===== src/rtl/loader_pkg.sv =====
// Shared types and helpers for the program loader.
// Contents: loader FSM state encoding, FIFO pointer-width helper.
// Optional feature macro used by program_loader: LOADER_CHECKSUM_EN.
package loader_pkg;

  typedef enum logic [2:0] {
    IDLE   = 3'd0,
    PRIME  = 3'd1,
    ALIGN  = 3'd2,
    LOAD   = 3'd3,
    FINISH = 3'd4
  } state_t;

  // Pointer width for a power-of-two FIFO; never narrower than one bit.
  function automatic int fifo_ptr_w(input int depth);
    return (depth > 1) ? $clog2(depth) : 1;
  endfunction

endpackage


===== src/rtl/byte_fifo.sv =====
// Purpose: synchronous DEPTH x DATA_W byte FIFO with simultaneous push+pop.
// Latency: a pushed byte is visible on head the cycle after the push edge.
// Backpressure: pushes while full and pops while empty are ignored.
// Ports: clk, resetn (async, active-low flush), push/push_dat, pop,
//        head (FIFO head, undefined content when empty), full, empty.
module byte_fifo
  import loader_pkg::*;
#(
  parameter int DEPTH  = 4,
  parameter int DATA_W = 8
) (
  input  logic              clk,
  input  logic              resetn,
  input  logic              push,
  input  logic [DATA_W-1:0] push_dat,
  input  logic              pop,
  output logic [DATA_W-1:0] head,
  output logic              full,
  output logic              empty
);
  localparam int            AW       = fifo_ptr_w(DEPTH);
  localparam logic [AW:0]   FULL_LVL = (AW+1)'(DEPTH);

  logic [DATA_W-1:0] mem [DEPTH];
  logic [AW-1:0]     wr_ptr;
  logic [AW-1:0]     rd_ptr;
  logic [AW:0]       level;
  logic              do_push;
  logic              do_pop;

  assign full    = (level == FULL_LVL);
  assign empty   = (level == '0);
  assign do_push = push && !full;
  assign do_pop  = pop && !empty;
  assign head    = mem[rd_ptr];

  // Storage needs no reset: head is only meaningful while level is non-zero.
  always_ff @(posedge clk) begin
    if (do_push) mem[wr_ptr] <= push_dat;
  end

  // Pointers wrap naturally because DEPTH is a power of two.
  always_ff @(posedge clk or negedge resetn) begin
    if (!resetn) begin
      wr_ptr <= '0;
      rd_ptr <= '0;
      level  <= '0;
    end else begin
      if (do_push) wr_ptr <= wr_ptr + 1'b1;
      if (do_pop)  rd_ptr <= rd_ptr + 1'b1;
      if (do_push && !do_pop)      level <= level + 1'b1;
      else if (!do_push && do_pop) level <= level - 1'b1;
    end
  end

endmodule


===== src/rtl/program_loader.sv =====
// Purpose: streams NUM_BYTES program bytes into RAM through the control block's programming mode.
// Latency: programming rises on the first cpu_ready after the FIFO fills; one byte retired per done_load.
// Backpressure: byte_ready low when FIFO full, all bytes accepted, idle, or on an underrun cycle.
// Ports: clk, resetn (async active-low); start; byte_in/byte_valid/byte_ready source handshake;
//        cpu_ready (T0), read_ui_in (T3), done_load (T4) from the control block;
//        programming, load_data, busy, load_complete, underrun, checksum outputs.
// Optional feature: define LOADER_CHECKSUM_EN for a running sum of committed bytes on checksum.
module program_loader
  import loader_pkg::*;
#(
  parameter int NUM_BYTES = 16,
  parameter int DEPTH     = 4,
  parameter int DATA_W    = 8
) (
  input  logic              clk,
  input  logic              resetn,
  input  logic              start,
  input  logic [DATA_W-1:0] byte_in,
  input  logic              byte_valid,
  output logic              byte_ready,
  input  logic              cpu_ready,
  input  logic              read_ui_in,
  input  logic              done_load,
  output logic              programming,
  output logic [DATA_W-1:0] load_data,
  output logic              busy,
  output logic              load_complete,
  output logic              underrun,
  output logic [DATA_W-1:0] checksum
);
  localparam int            CW      = $clog2(NUM_BYTES + 1);
  localparam logic [CW-1:0] LAST    = CW'(NUM_BYTES);
  localparam logic [CW-1:0] LAST_M1 = CW'(NUM_BYTES - 1);

  state_t            state;
  state_t            state_nxt;
  logic [CW-1:0]     rx_cnt;
  logic [CW-1:0]     wr_cnt;
  logic              fifo_full;
  logic              fifo_empty;
  logic [DATA_W-1:0] fifo_head;
  logic              push;
  logic              pop;
  logic              load_start;
  logic              prog_set;
  logic              underrun_evt;
  logic              done_evt;
  logic              wr_last;

  byte_fifo #(
    .DEPTH  (DEPTH),
    .DATA_W (DATA_W)
  ) u_fifo (
    .clk      (clk),
    .resetn   (resetn),
    .push     (push),
    .push_dat (byte_in),
    .pop      (pop),
    .head     (fifo_head),
    .full     (fifo_full),
    .empty    (fifo_empty)
  );

  // State register.
  always_ff @(posedge clk or negedge resetn) begin
    if (!resetn) state <= IDLE;
    else         state <= state_nxt;
  end

  // Next-state logic.
  always_comb begin
    state_nxt = state;
    case (state)
      IDLE:    if (start) state_nxt = PRIME;
      PRIME:   if (fifo_full || rx_cnt == LAST) state_nxt = ALIGN;
      ALIGN:   if (cpu_ready) state_nxt = LOAD;
      LOAD: begin
        if (underrun_evt) state_nxt = IDLE;
        else if (wr_last) state_nxt = FINISH;
      end
      FINISH:  if (cpu_ready) state_nxt = IDLE;
      default: state_nxt = IDLE;
    endcase
  end

  // Per-state strobes. An underrun fires when the CPU reaches T0 or T3 with
  // nothing to present; pop and underrun are exclusive since pop needs data.
  always_comb begin
    load_start   = 1'b0;
    prog_set     = 1'b0;
    pop          = 1'b0;
    underrun_evt = 1'b0;
    done_evt     = 1'b0;
    case (state)
      IDLE:  load_start = start;
      ALIGN: prog_set   = cpu_ready;
      LOAD: begin
        pop          = done_load && !fifo_empty;
        underrun_evt = fifo_empty && ((cpu_ready && (wr_cnt < LAST)) || read_ui_in);
      end
      FINISH:  done_evt = cpu_ready;
      default: ;
    endcase
  end

  assign busy       = (state != IDLE);
  // Gating on underrun_evt drops any byte offered on the abort cycle.
  assign byte_ready = busy && !fifo_full && (rx_cnt < LAST) && !underrun_evt;
  assign push       = byte_valid && byte_ready;
  assign wr_last    = pop && (wr_cnt == LAST_M1);
  assign load_data  = fifo_empty ? '0 : fifo_head;

  always_ff @(posedge clk or negedge resetn) begin
    if (!resetn) begin
      rx_cnt        <= '0;
      wr_cnt        <= '0;
      underrun      <= 1'b0;
      programming   <= 1'b0;
      load_complete <= 1'b0;
    end else begin
      load_complete <= done_evt;
      if (load_start) begin
        rx_cnt   <= '0;
        wr_cnt   <= '0;
        underrun <= 1'b0;
      end else begin
        if (push)         rx_cnt   <= rx_cnt + 1'b1;
        if (pop)          wr_cnt   <= wr_cnt + 1'b1;
        if (underrun_evt) underrun <= 1'b1;
      end
      // Set and clear events all coincide with a CPU strobe edge, so the
      // control block only ever sees programming change on cycle boundaries.
      if (prog_set)                      programming <= 1'b1;
      else if (underrun_evt || done_evt) programming <= 1'b0;
    end
  end

`ifdef LOADER_CHECKSUM_EN
  logic [DATA_W-1:0] sum_q;

  always_ff @(posedge clk or negedge resetn) begin
    if (!resetn)         sum_q <= '0;
    else if (load_start) sum_q <= '0;
    else if (pop)        sum_q <= sum_q + fifo_head;
  end

  assign checksum = sum_q;
`else
  assign checksum = '0;
`endif

endmodule


===== config.mk =====
export PLATFORM = ihp-sg13g2
export DESIGN_NAME = program_loader
export DESIGN_NICKNAME = d
export VERILOG_FILES = /design/src/rtl/loader_pkg.sv /design/src/rtl/byte_fifo.sv /design/src/rtl/program_loader.sv
export SDC_FILE = /design/constraint.sdc
export NUM_CORES = 1
export LEC_CHECK = 0
export BUFFER_PORTS_ARGS = -buffer_cell sg13g2_buf_2
export CORE_UTILIZATION = 58
export DETAILED_ROUTE_END_ITERATION = 6
export PLACE_DENSITY = 0.82
export SYNTH_ARGS = -nofsm -noshare
export SYNTH_HDL_FRONTEND = slang
export SYNTH_HIERARCHICAL = 1
export SYNTH_SLANG_ARGS = --single-unit

===== constraint.sdc =====
create_clock -name clk -period 2.2 [get_ports clk]
set_input_delay 0.33 -clock clk [delete_from_list [all_inputs] [get_ports clk]]
set_output_delay 0.33 -clock clk [all_outputs]
set_load 0.01 [all_outputs]

==> impl_metrics.yaml, run 1 <==
die:
  die_h_um: 129
  tap_cells: 0
  start_util: 0.605
  ios: 36
  core_um2: 8450
  dieArea_um2: 16600
  rows: 24
  dieWidth_um: 129
yosys:
  ys_seq_elements: 55
  yosysMostFrequentCell: "dfrbpq_1"
  synthTopCellsByCount: "55 x dfrbpq_1, 35 x mux2_1, 13 x inv_1"
  syn_area_per_cell_um2: 20.8
  yosysUniqueCellTypes: 34
  syn_inst: 246
  synth_top_cell_by_area: "dfrbpq_1"
  synth_flop_cell: "dfrbpq_1"
  synth_area_leaders: "dfrbpq_1 53%, mux2_1 12%, mux4_1 6.0%"
  ys_seq_area_frac: 0.528
  synth_top_area_share: 0.528
  yosysWarnings: 4
  syn-cell-area_um2: 5110
clock_network:
  clkSinkCount: 55
  root_buffer: "buf_4"
  clk_latency_ns: 0.23
  holdBufCountCts: 0
  cts_made_buffers: 9
  cts.clk_slew.worst_paths_ns: 0.05
  tritoncts: "done"
  cts_max_level: 3
  cts_setup_buffers: 0
  cts.repair.resized: 0
  clockBufferDepth: 2
drt:
  wl_um: 7790
  dr_total_vias: 1878
  drt_iter0_markers: 89
  drc: 0
  drt_pass1_iterations: 4
  final_antenna_net_count: 0
  wl_per_cell_um: 24.4
  viasPerCell: 5.89
power_and_ir_drop:
  clockPowerShare: 0.094
  switching_power_uw: 955
  vdd_ir_drop_max_uv: 3970
  p_per_area_nw_per_um2: 670
  p_seq_frac: 0.573
  power_frac_comb: 0.334
  total_power_mw: 3.80
  leakagePower_nw: 206
  swShare: 0.251
  p_int_mw: 2.84
placement:
  dpl_worst_slack_ns: 0.371
  portBuffers: 27
  dp_cells: 309
  dpl.hpwl_um: 6010
  gp_congestion: 0.472
grt:
  metal4_usage: 0
  gr-max-usage-layer: "Metal2"
  grt_max_degree: 9
  grt_pass1_vias: 1995
  antenna_found_initial: 0
  grt.overflow.total: 0
  use_metal2: 0.176
  grtUsageTotal: 0.0680
  use_metal3: 0.104
  grt_pass1_wl_um: 12400
critical_path:
  cp-start-kind: "flip-flop"
  cp_slowest_cell: "and3_1"
  crit_family: "simple AND/OR/NAND/NOR gates"
  path_cells: "nor2_2, nand2_2, inv_4, or3_1, a21oi_1, and2_1, nor2b_1, and3_1, mux2_1"
  cp_max_fo: 8
  critical_path_class: "flip-flop to flip-flop"
  endpoint_kind: "flip-flop"
  worstPathArrival_ns: 1.97
  critPathBufInv: 1
  cp_data_required_time_ns: 2.31
  r2r_slack_ns: 0.34
  max_stage_delay_ns: 0.33
run:
  maxCapViolCount: 0
layout:
  n_antenna_cell: 0
  final_cell_count_no_fill: 319
  areaGrowthSynthToFinish_pct: 11.1
  nets: 335
  drive_gt1_frac: 0.150
hold_path:
  hold_path_class: "primary input to async pin"
timing:
  skew_ns: 0.00601
  drv_fanout: 0
  max_slew_margin: 0.843
  rsz0062_at_grt: "false"
  post-route-min-period_ns: 1.86
  layout_setup_ws_ns: 0.342
  setup_violations: 0
  fmax_mhz: 538
  maxSlewViolCount: 0
  max_slew.worst_pin.slew_ns: 0.394
  setup-tns-final_ns: 0
  hold_viol: 0
  fin_crit_sh: 0.844
status:
  status: "completed"
stage by stage:
| step | utilization | cell area [um^2] | hold slack (ns) |
|---|---|---|---|
| floorplan | - | 5380 | 0.280 |
| global placement | 0.655 | 5540 | 0.280 |
| detailed placement | 0.655 | 5540 | 0.281 |
| CTS | 0.672 | 5670 | 0.261 |
| global route | 0.672 | 5670 | 0.243 |
| finish | 0.672 | 5670 | 0.274 |
layout by cell type, fill, tap and decap left out, drive strengths merged:
| master | n |
|---|---|
| dfrbpq | 55 |
| buf | 50 |
| mux2 | 35 |
| tiehi | 32 |
| inv | 15 |
| nand2 | 14 |
| nor2b | 12 |
| nor2 | 12 |
| a21oi | 11 |
| o21ai | 10 |
| nand2b | 9 |
| tielo | 8 |
| mux4 | 8 |
| nand3 | 7 |
| nor3 | 7 |
| xnor2 | 6 |
| or3 | 5 |
| nand3b | 4 |
| and2 | 3 |
| a21o | 3 |
| nand4 | 3 |
| and3 | 3 |
| a221oi | 2 |
| xor2 | 2 |
| nor4 | 2 |
| and4 | 1 |
worst register-to-register path: cells and delay by family, from the launching register on:
family,cells,stage delay [ns]
AND/OR/NAND/NOR,6,1.01
multiplexers,1,0.24
flip-flops,1,0.28
AO/OA/AOI/OAI,1,0.15
buffers and inverters,1,0.06
area by class of cell:
class / count / area [um^2]
timing repair buffer: 41 / 348
tie: 40 / 290
multi-input combinational: 159 / 2120
clock buffer: 9 / 131
clock inverter: 1 / 5.44
sequential: 55 / 2690
inverter: 14 / 81.6
fill: 396 / 2770
state kept, by name (all words and copies together), names as in the netlist, 2 cells and up:
register       flops
u_fifo/wr_ptr      2
u_fifo/mem        32
state              3
rx_cnt             5
u_fifo/level       3
wr_cnt             5
u_fifo/rd_ptr      2
path summary, 6_finish.rpt:
kind,from,end,depth (start not counted)
setup / recovery,u_fifo/level[1]$_DFFE_PN0P_,u_fifo/mem[2][0]$_DFFE_PP_,9
hold / removal,resetn,rx_cnt[2]$_DFFE_PN0P_,1
setup reg to reg,u_fifo/level[1]$_DFFE_PN0P_,u_fifo/mem[2][0]$_DFFE_PP_,9
hold reg to reg,underrun$_DFFE_PN0P_,underrun$_DFFE_PN0P_,2
max in group asynchronous,resetn,u_fifo/level[0]$_DFFE_PN0P_,3
min in group clk,underrun$_DFFE_PN0P_,underrun$_DFFE_PN0P_,2
power groups by stage:
stage	combinational (mW)	sequential, mW	clock (mW)
after floorplan	1.05	2.11	0
after global placement	1.24	2.19	0
after detailed placement	1.27	2.20	0
after CTS	1.28	2.18	0.368
after global routing	1.38	2.22	0.400
final	1.27	2.18	0.355
logic make-up after synthesis:
| kind of cell | Yosys count | synth area share |
|---|---|---|
| compound gates | 26 | 0.0504 |
| xor+xnor | 8 | 0.0227 |
| buf+inv | 30 | 0.0540 |
| flops | 55 | 0.528 |
| mux | 43 | 0.184 |
| other cells | 2 | 0.00284 |
| simple gates | 82 | 0.158 |
metal layers:
layer | share of wire | wire length [um] | vias up
Metal4 | 0.016 | 123 | 0
Metal3 | 0.43 | 3390 | 21
Metal5 | 0 | 0 | -
Metal1 | - | - | 1006
Metal2 | 0.55 | 4280 | 851
No activity file was read; power rests on OpenSTA's default activity.
==> inputs of run 2 (changes only) <==
--- a/config.mk
+++ b/config.mk
@@ -6,9 +6,9 @@
 export NUM_CORES = 1
 export LEC_CHECK = 0
 export BUFFER_PORTS_ARGS = -buffer_cell sg13g2_buf_2
-export CORE_UTILIZATION = 58
+export CORE_UTILIZATION = 52
 export DETAILED_ROUTE_END_ITERATION = 6
-export PLACE_DENSITY = 0.82
+export PLACE_DENSITY = 0.77
 export SYNTH_ARGS = -nofsm -noshare
 export SYNTH_HDL_FRONTEND = slang
 export SYNTH_HIERARCHICAL = 1
==> constraint.sdc (replaced) <==
create_clock -name clk -period 1.51 [get_ports clk]
set_input_delay 0.2265 -clock clk [delete_from_list [all_inputs] [get_ports clk]]
set_output_delay 0.2265 -clock clk [all_outputs]
set_load 0.01 [all_outputs]
==> impl_metrics.yaml, run 2 (synthesis gave the netlist of run 1 again) <==
timing:
  post-route-min-period_ns: 1.43
  skew_ns: 0.00662
  setup_violations: 0
  fmax_mhz: 700
  fin_crit_sh: 0.946
  maxSlewViolCount: 0
  setup-tns-final_ns: 0
  max_slew.worst_pin.slew_ns: 0.354
  max_slew_margin: 0.859
  drv_fanout: 0
  hold_viol: 0
  rsz0062_at_grt: "false"
layout:
  areaGrowthSynthToFinish_pct: 14.2
  largest_reg_flops: 32
  final_common_cell: "dfrbpq_1"
  final_cell_mix: "52 x dfrbpq_1, 35 x mux2_1, 32 x tiehi"
  top_regs: "u_fifo/mem (32), rx_cnt (5), wr_cnt (5)"
  nets: 345
  drive_gt1_frac: 0.182
  n_antenna_cell: 0
  regMostFlops: "u_fifo/mem"
die:
  start_util: 0.549
  core_um2: 9300
  die_h_um: 134
  ios: 36
  dieArea_um2: 18000
  rows: 25
  dieWidth_um: 134
  tap_cells: 0
clock_network:
  clkSinkCount: 55
  holdBufCountCts: 0
  root_buffer: "buf_4"
  clockBufferDepth: 2
  cts_max_level: 3
  cts.clk_slew.worst_paths_ns: 0.05
  clk_latency_ns: 0.24
  tritoncts: "done"
  cts_made_buffers: 9
power_and_ir_drop:
  total_power_mw: 5.69
  vdd_ir_drop_max_uv: 6740
  p_per_area_nw_per_um2: 975
  leakagePower_nw: 249
drt:
  wl_um: 7920
  dr_total_vias: 1885
  wl_per_cell_um: 23.6
  final_antenna_net_count: 0
  viasPerCell: 5.63
  drt_pass1_iterations: 4
  wl_metal2_um: 4530
  drt_iter0_markers: 99
  wl_metal3_um: 3360
  metal4_length_um: 36
  drc: 0
critical_path:
  cp_slowest_cell: "and3_2"
  worstPathArrival_ns: 1.55
  max_stage_delay_ns: 0.24
  startpoint: "u_fifo/level[0]$_DFFE_PN0P_"
  timing.rr.start: "u_fifo/level[0]$_DFFE_PN0P_"
  endpoint_kind: "flip-flop"
  critPathBufInv: 1
  path_cells: "nor2_2, nand2_2, inv_4, or3_1, a21oi_2, and2_2, nor2b_2, and3_2, mux2_1"
  critical_path_class: "flip-flop to flip-flop"
  cp-start-kind: "flip-flop"
  cp_max_fo: 8
  cp_data_required_time_ns: 1.63
  crit_family: "simple AND/OR/NAND/NOR gates"
grt:
  grt_max_degree: 9
  grtUsageTotal: 0.0644
  grt_pass1_wl_um: 12800
  antenna_found_initial: 0
  grt.overflow.total: 0
  grt_pass1_vias: 2026
hold_path:
  min_from: "byte_valid"
  hold_path_class: "primary input to flip-flop"
placement:
  gp_congestion: 0.466
  dpl.hpwl_um: 6050
  portBuffers: 27
status:
  status: "completed"
run:
  maxCapViolCount: 0
==> run 2: area by class of cell <==
cell class	instances	area, um^2
sequential	55	2700
timing repair buffer	51	439
multi-input combinational	159	2140
inverter	14	81.6
tie	40	290
clock buffer	15	174
fill	461	3460
clock inverter	1	5.44
==> run 2: worst register-to-register path: stages, from the launching register on <==
cell and delay [ns]:
dfrbpq_2 0.23, nor2_2 0.05, nand2_2 0.05, inv_4 0.04
or3_1 0.15, a21oi_2 0.09, and2_2 0.14, nor2b_2 0.12
and3_2 0.24, mux2_1 0.19
==> run 2: metal layers <==
layer,vias up,global-route usage,share of wire
Metal1,1036,-,-
Metal5,-,0,0
Metal3,10,0.102,0.42
Metal2,839,0.162,0.57
Metal4,0,0,0.0045
==> run 2: what timing repair did <==
| item | CTS | global route |
|---|---|---|
| gates resized for setup | 3 | 7 |
| endpoints found under the setup margin | 12 | 30 |
| pin swaps | 0 | 1 |
| endpoints found under the hold margin | 0 | 0 |
| setup buffers | 0 | 1 |
==> run 2: per-stage QoR <==
stage / utilization / setup slack (ns) / area [um^2] / hold WS (ns) / instances
after floorplan: - / 0.0205 / 5400 / 0.280 / 284
after global placement: 0.604 / 0.0558 / 5620 / 0.279 / 318
after detailed placement: 0.604 / -0.00531 / 5620 / 0.296 / 318
after CTS: 0.624 / 0.0378 / 5810 / 0.189 / 334
after global routing: 0.628 / 0.00467 / 5840 / 0.177 / 335
final: 0.628 / 0.0808 / 5840 / 0.198 / 335
==> run 2: power by group <==
group	switching [mW]	internal, mW
sequential	0.318	2.86
combinational	0.813	1.13
clock	0.305	0.266
total	1.44	4.25
==> run 2: final timing paths <==
| check | endpoint | slack (ns) | cells past startpoint |
|---|---|---|---|
| max | u_fifo/mem[2][1]$_DFFE_PP_ | 0.08 | 9 |
| min | rx_cnt[0]$_DFFE_PN0P_ | 0.20 | 3 |
| max reg2reg | u_fifo/mem[2][1]$_DFFE_PP_ | 0.08 | 9 |
| min reg2reg | underrun$_DFFE_PN0P_ | 0.30 | 2 |
| max in group asynchronous | u_fifo/level[2]$_DFFE_PN0P_ | 0.99 | 2 |
| min in group asynchronous | rx_cnt[3]$_DFFE_PN0P_ | 0.22 | 1 |
==> inputs of run 3 (changes only) <==
--- a/config.mk
+++ b/config.mk
@@ -8,7 +8,7 @@
 export BUFFER_PORTS_ARGS = -buffer_cell sg13g2_buf_2
 export CORE_UTILIZATION = 52
 export DETAILED_ROUTE_END_ITERATION = 6
-export PLACE_DENSITY = 0.77
+export PLACE_DENSITY = 0.82
 export SYNTH_ARGS = -nofsm -noshare
 export SYNTH_HDL_FRONTEND = slang
 export SYNTH_HIERARCHICAL = 1
==> impl_metrics.yaml, run 3 (synthesis gave the netlist of run 1 again) <==
die:
  dieWidth_um: 134
  dieArea_um2: 18000
  start_util: 0.549
  tap_cells: 0
  die_h_um: 134
  ios: 36
  rows: 25
  core_um2: 9300
clock_network:
  holdBufCountCts: 0
  cts_max_level: 3
  clk_latency_ns: 0.24
  cts_made_buffers: 9
  root_buffer: "buf_4"
  tritoncts: "done"
  clkSinkCount: 55
  clockBufferDepth: 2
  cts.clk_slew.worst_paths_ns: 0.05
timing:
  max_slew_margin: 0.855
  skew_ns: 0.00916
  post-route-min-period_ns: 1.42
  fin_crit_sh: 0.942
  max_slew.worst_pin.slew_ns: 0.363
  hold_viol: 0
  drv_fanout: 0
  rsz0062_at_grt: "false"
  setup_violations: 0
  fmax_mhz: 703
  maxSlewViolCount: 0
drt:
  drc: 0
  wl_per_cell_um: 23.2
  drt_iter0_markers: 102
  drt_pass1_iterations: 4
  wl_um: 7950
  wl_metal2_um: 4310
  viasPerCell: 5.75
  final_antenna_net_count: 0
  dr_total_vias: 1973
  wl_metal3_um: 3470
  metal4_length_um: 171
power_and_ir_drop:
  p_int_mw: 4.28
  power_frac_comb: 0.351
  total_power_mw: 5.73
  leakagePower_nw: 244
  swShare: 0.253
  p_per_area_nw_per_um2: 970
  p_seq_frac: 0.547
  clockPowerShare: 0.101
  switching_power_mw: 1.45
  vdd_ir_drop_max_uv: 8010
layout:
  largest_reg_flops: 32
  fillers: 455
  final_util: 0.636
  final_cell_mix: "53 x dfrbpq_1, 35 x mux2_1, 33 x buf_1"
  regArea_um2: 2700
  regMostFlops: "u_fifo/mem"
  areaGrowthSynthToFinish_pct: 15.8
  n_antenna_cell: 0
  top_regs: "u_fifo/mem (32), rx_cnt (5), wr_cnt (5)"
  drive_gt1_frac: 0.169
  nets: 353
  multi_input_area_um2: 2140
  final_common_cell: "dfrbpq_1"
  final_area_um2: 5910
placement:
  portBuffers: 27
  placed_area_um2: 5670
  dpl.hpwl_um: 6000
  gp_congestion: 0.480
grt:
  grt_pass1_wl_um: 13000
  grt_max_degree: 9
  use_metal2: 0.164
  metal4_usage: 0.00157
  grtUsageTotal: 0.0648
  grt_pass1_vias: 2102
  gr-max-usage-layer: "Metal2"
  use_metal3: 0.101
  antenna_found_initial: 0
  grt.overflow.total: 0
hold_path:
  min_from: "byte_valid"
  hold_end: "rx_cnt[0]$_DFFE_PN0P_"
  whs_path_depth: 3
  hold_path_class: "primary input to flip-flop"
critical_path:
  worstPathArrival_ns: 1.54
  r2r_slack_ns: 0.09
  critical_path_class: "flip-flop to flip-flop"
  rr_worst_depth: 11
  cp-start-kind: "flip-flop"
  endpoint_kind: "flip-flop"
  cp_data_required_time_ns: 1.63
  cp_max_fo: 8
  timing.rr.start: "u_fifo/level[1]$_DFFE_PN0P_"
  r2r_end: "u_fifo/mem[1][4]$_DFFE_PP_"
status:
  status: "completed"
run:
  maxCapViolCount: 0
## run 3: cell types whose count changed in the layout (fill, tap and decap cells not counted)
cell	delta
buf_8	+2
dfrbpq_2	-1
buf_1	+8
dfrbpq_1	+1
buf_2	-2
nor2b_1	+2
nor2b_2	-2
## run 3: metal layers
layer   up-vias  share of wire
Metal5        -              0
Metal4        0          0.021
Metal3       29           0.44
Metal2      890           0.54
Metal1     1054              -
## run 3: worst max-delay path by stage
stage	start	end	slack [ns]
floorplan	u_fifo/level[0]$_DFFE_PN0P_	u_fifo/mem[1][0]$_DFFE_PP_	0.02
global placement	cpu_ready	u_fifo/mem[0][0]$_DFFE_PP_	-0.006
detailed placement	cpu_ready	u_fifo/mem[0][4]$_DFFE_PP_	-0.06
CTS	state[1]$_DFFE_PN0P_	u_fifo/mem[2][5]$_DFFE_PP_	0.03
global route	u_fifo/level[1]$_DFFE_PN0P_	u_fifo/mem[2][5]$_DFFE_PP_	0.003
finish	u_fifo/level[1]$_DFFE_PN0P_	u_fifo/mem[1][4]$_DFFE_PP_	0.09
## run 3: timing repair
| item | 4_1_cts | 5_1_grt |
|---|---|---|
| gates resized for setup | 2 | 4 |
| setup buffers | 1 | 4 |
| pin swaps | 1 | 1 |
| setup endpoints to repair | 16 | 22 |
## run 3: critical path, cell delays in order, from the launching register on
cell,delay [ns]
dfrbpq_1,0.21
nor2_2,0.04
nand2_2,0.05
inv_4,0.03
or3_1,0.15
a21oi_2,0.07
and2_2,0.11
buf_2,0.12
nand2_2,0.10
nor3_2,0.14
buf_8,0.13
mux2_1,0.16
## run 3: power groups by stage
stage / registers (mW) / clock network (mW) / logic, mW
final: 3.14 / 0.582 / 2.01
after global placement: 3.15 / 0 / 1.93
after CTS: 3.14 / 0.600 / 2.00
after global routing: 3.20 / 0.665 / 2.20
after floorplan: 3.07 / 0 / 1.54
after detailed placement: 3.17 / 0 / 1.97
## run 3: stage by stage
stage               setup WS (ns)  TNS (ns)  cells  hold WS, ns
global placement         -0.00580   -0.0305    322        0.279
floorplan                  0.0205         0    284        0.280
CTS                        0.0265         0    339        0.181
detailed placement        -0.0597    -0.540    322        0.283
global route              0.00348         0    343        0.165
finish                     0.0881         0    343        0.194
## run 3: final cells by class
type / count / share of cell area
Clock buffer: 15 / 0.0295
Clock inverter: 1 / 0.000921
Inverter: 14 / 0.0138
Multi-Input combinational cell: 159 / 0.361
Sequential cell: 55 / 0.456
Tie cell: 40 / 0.0491
Timing Repair Buffer: 59 / 0.0890
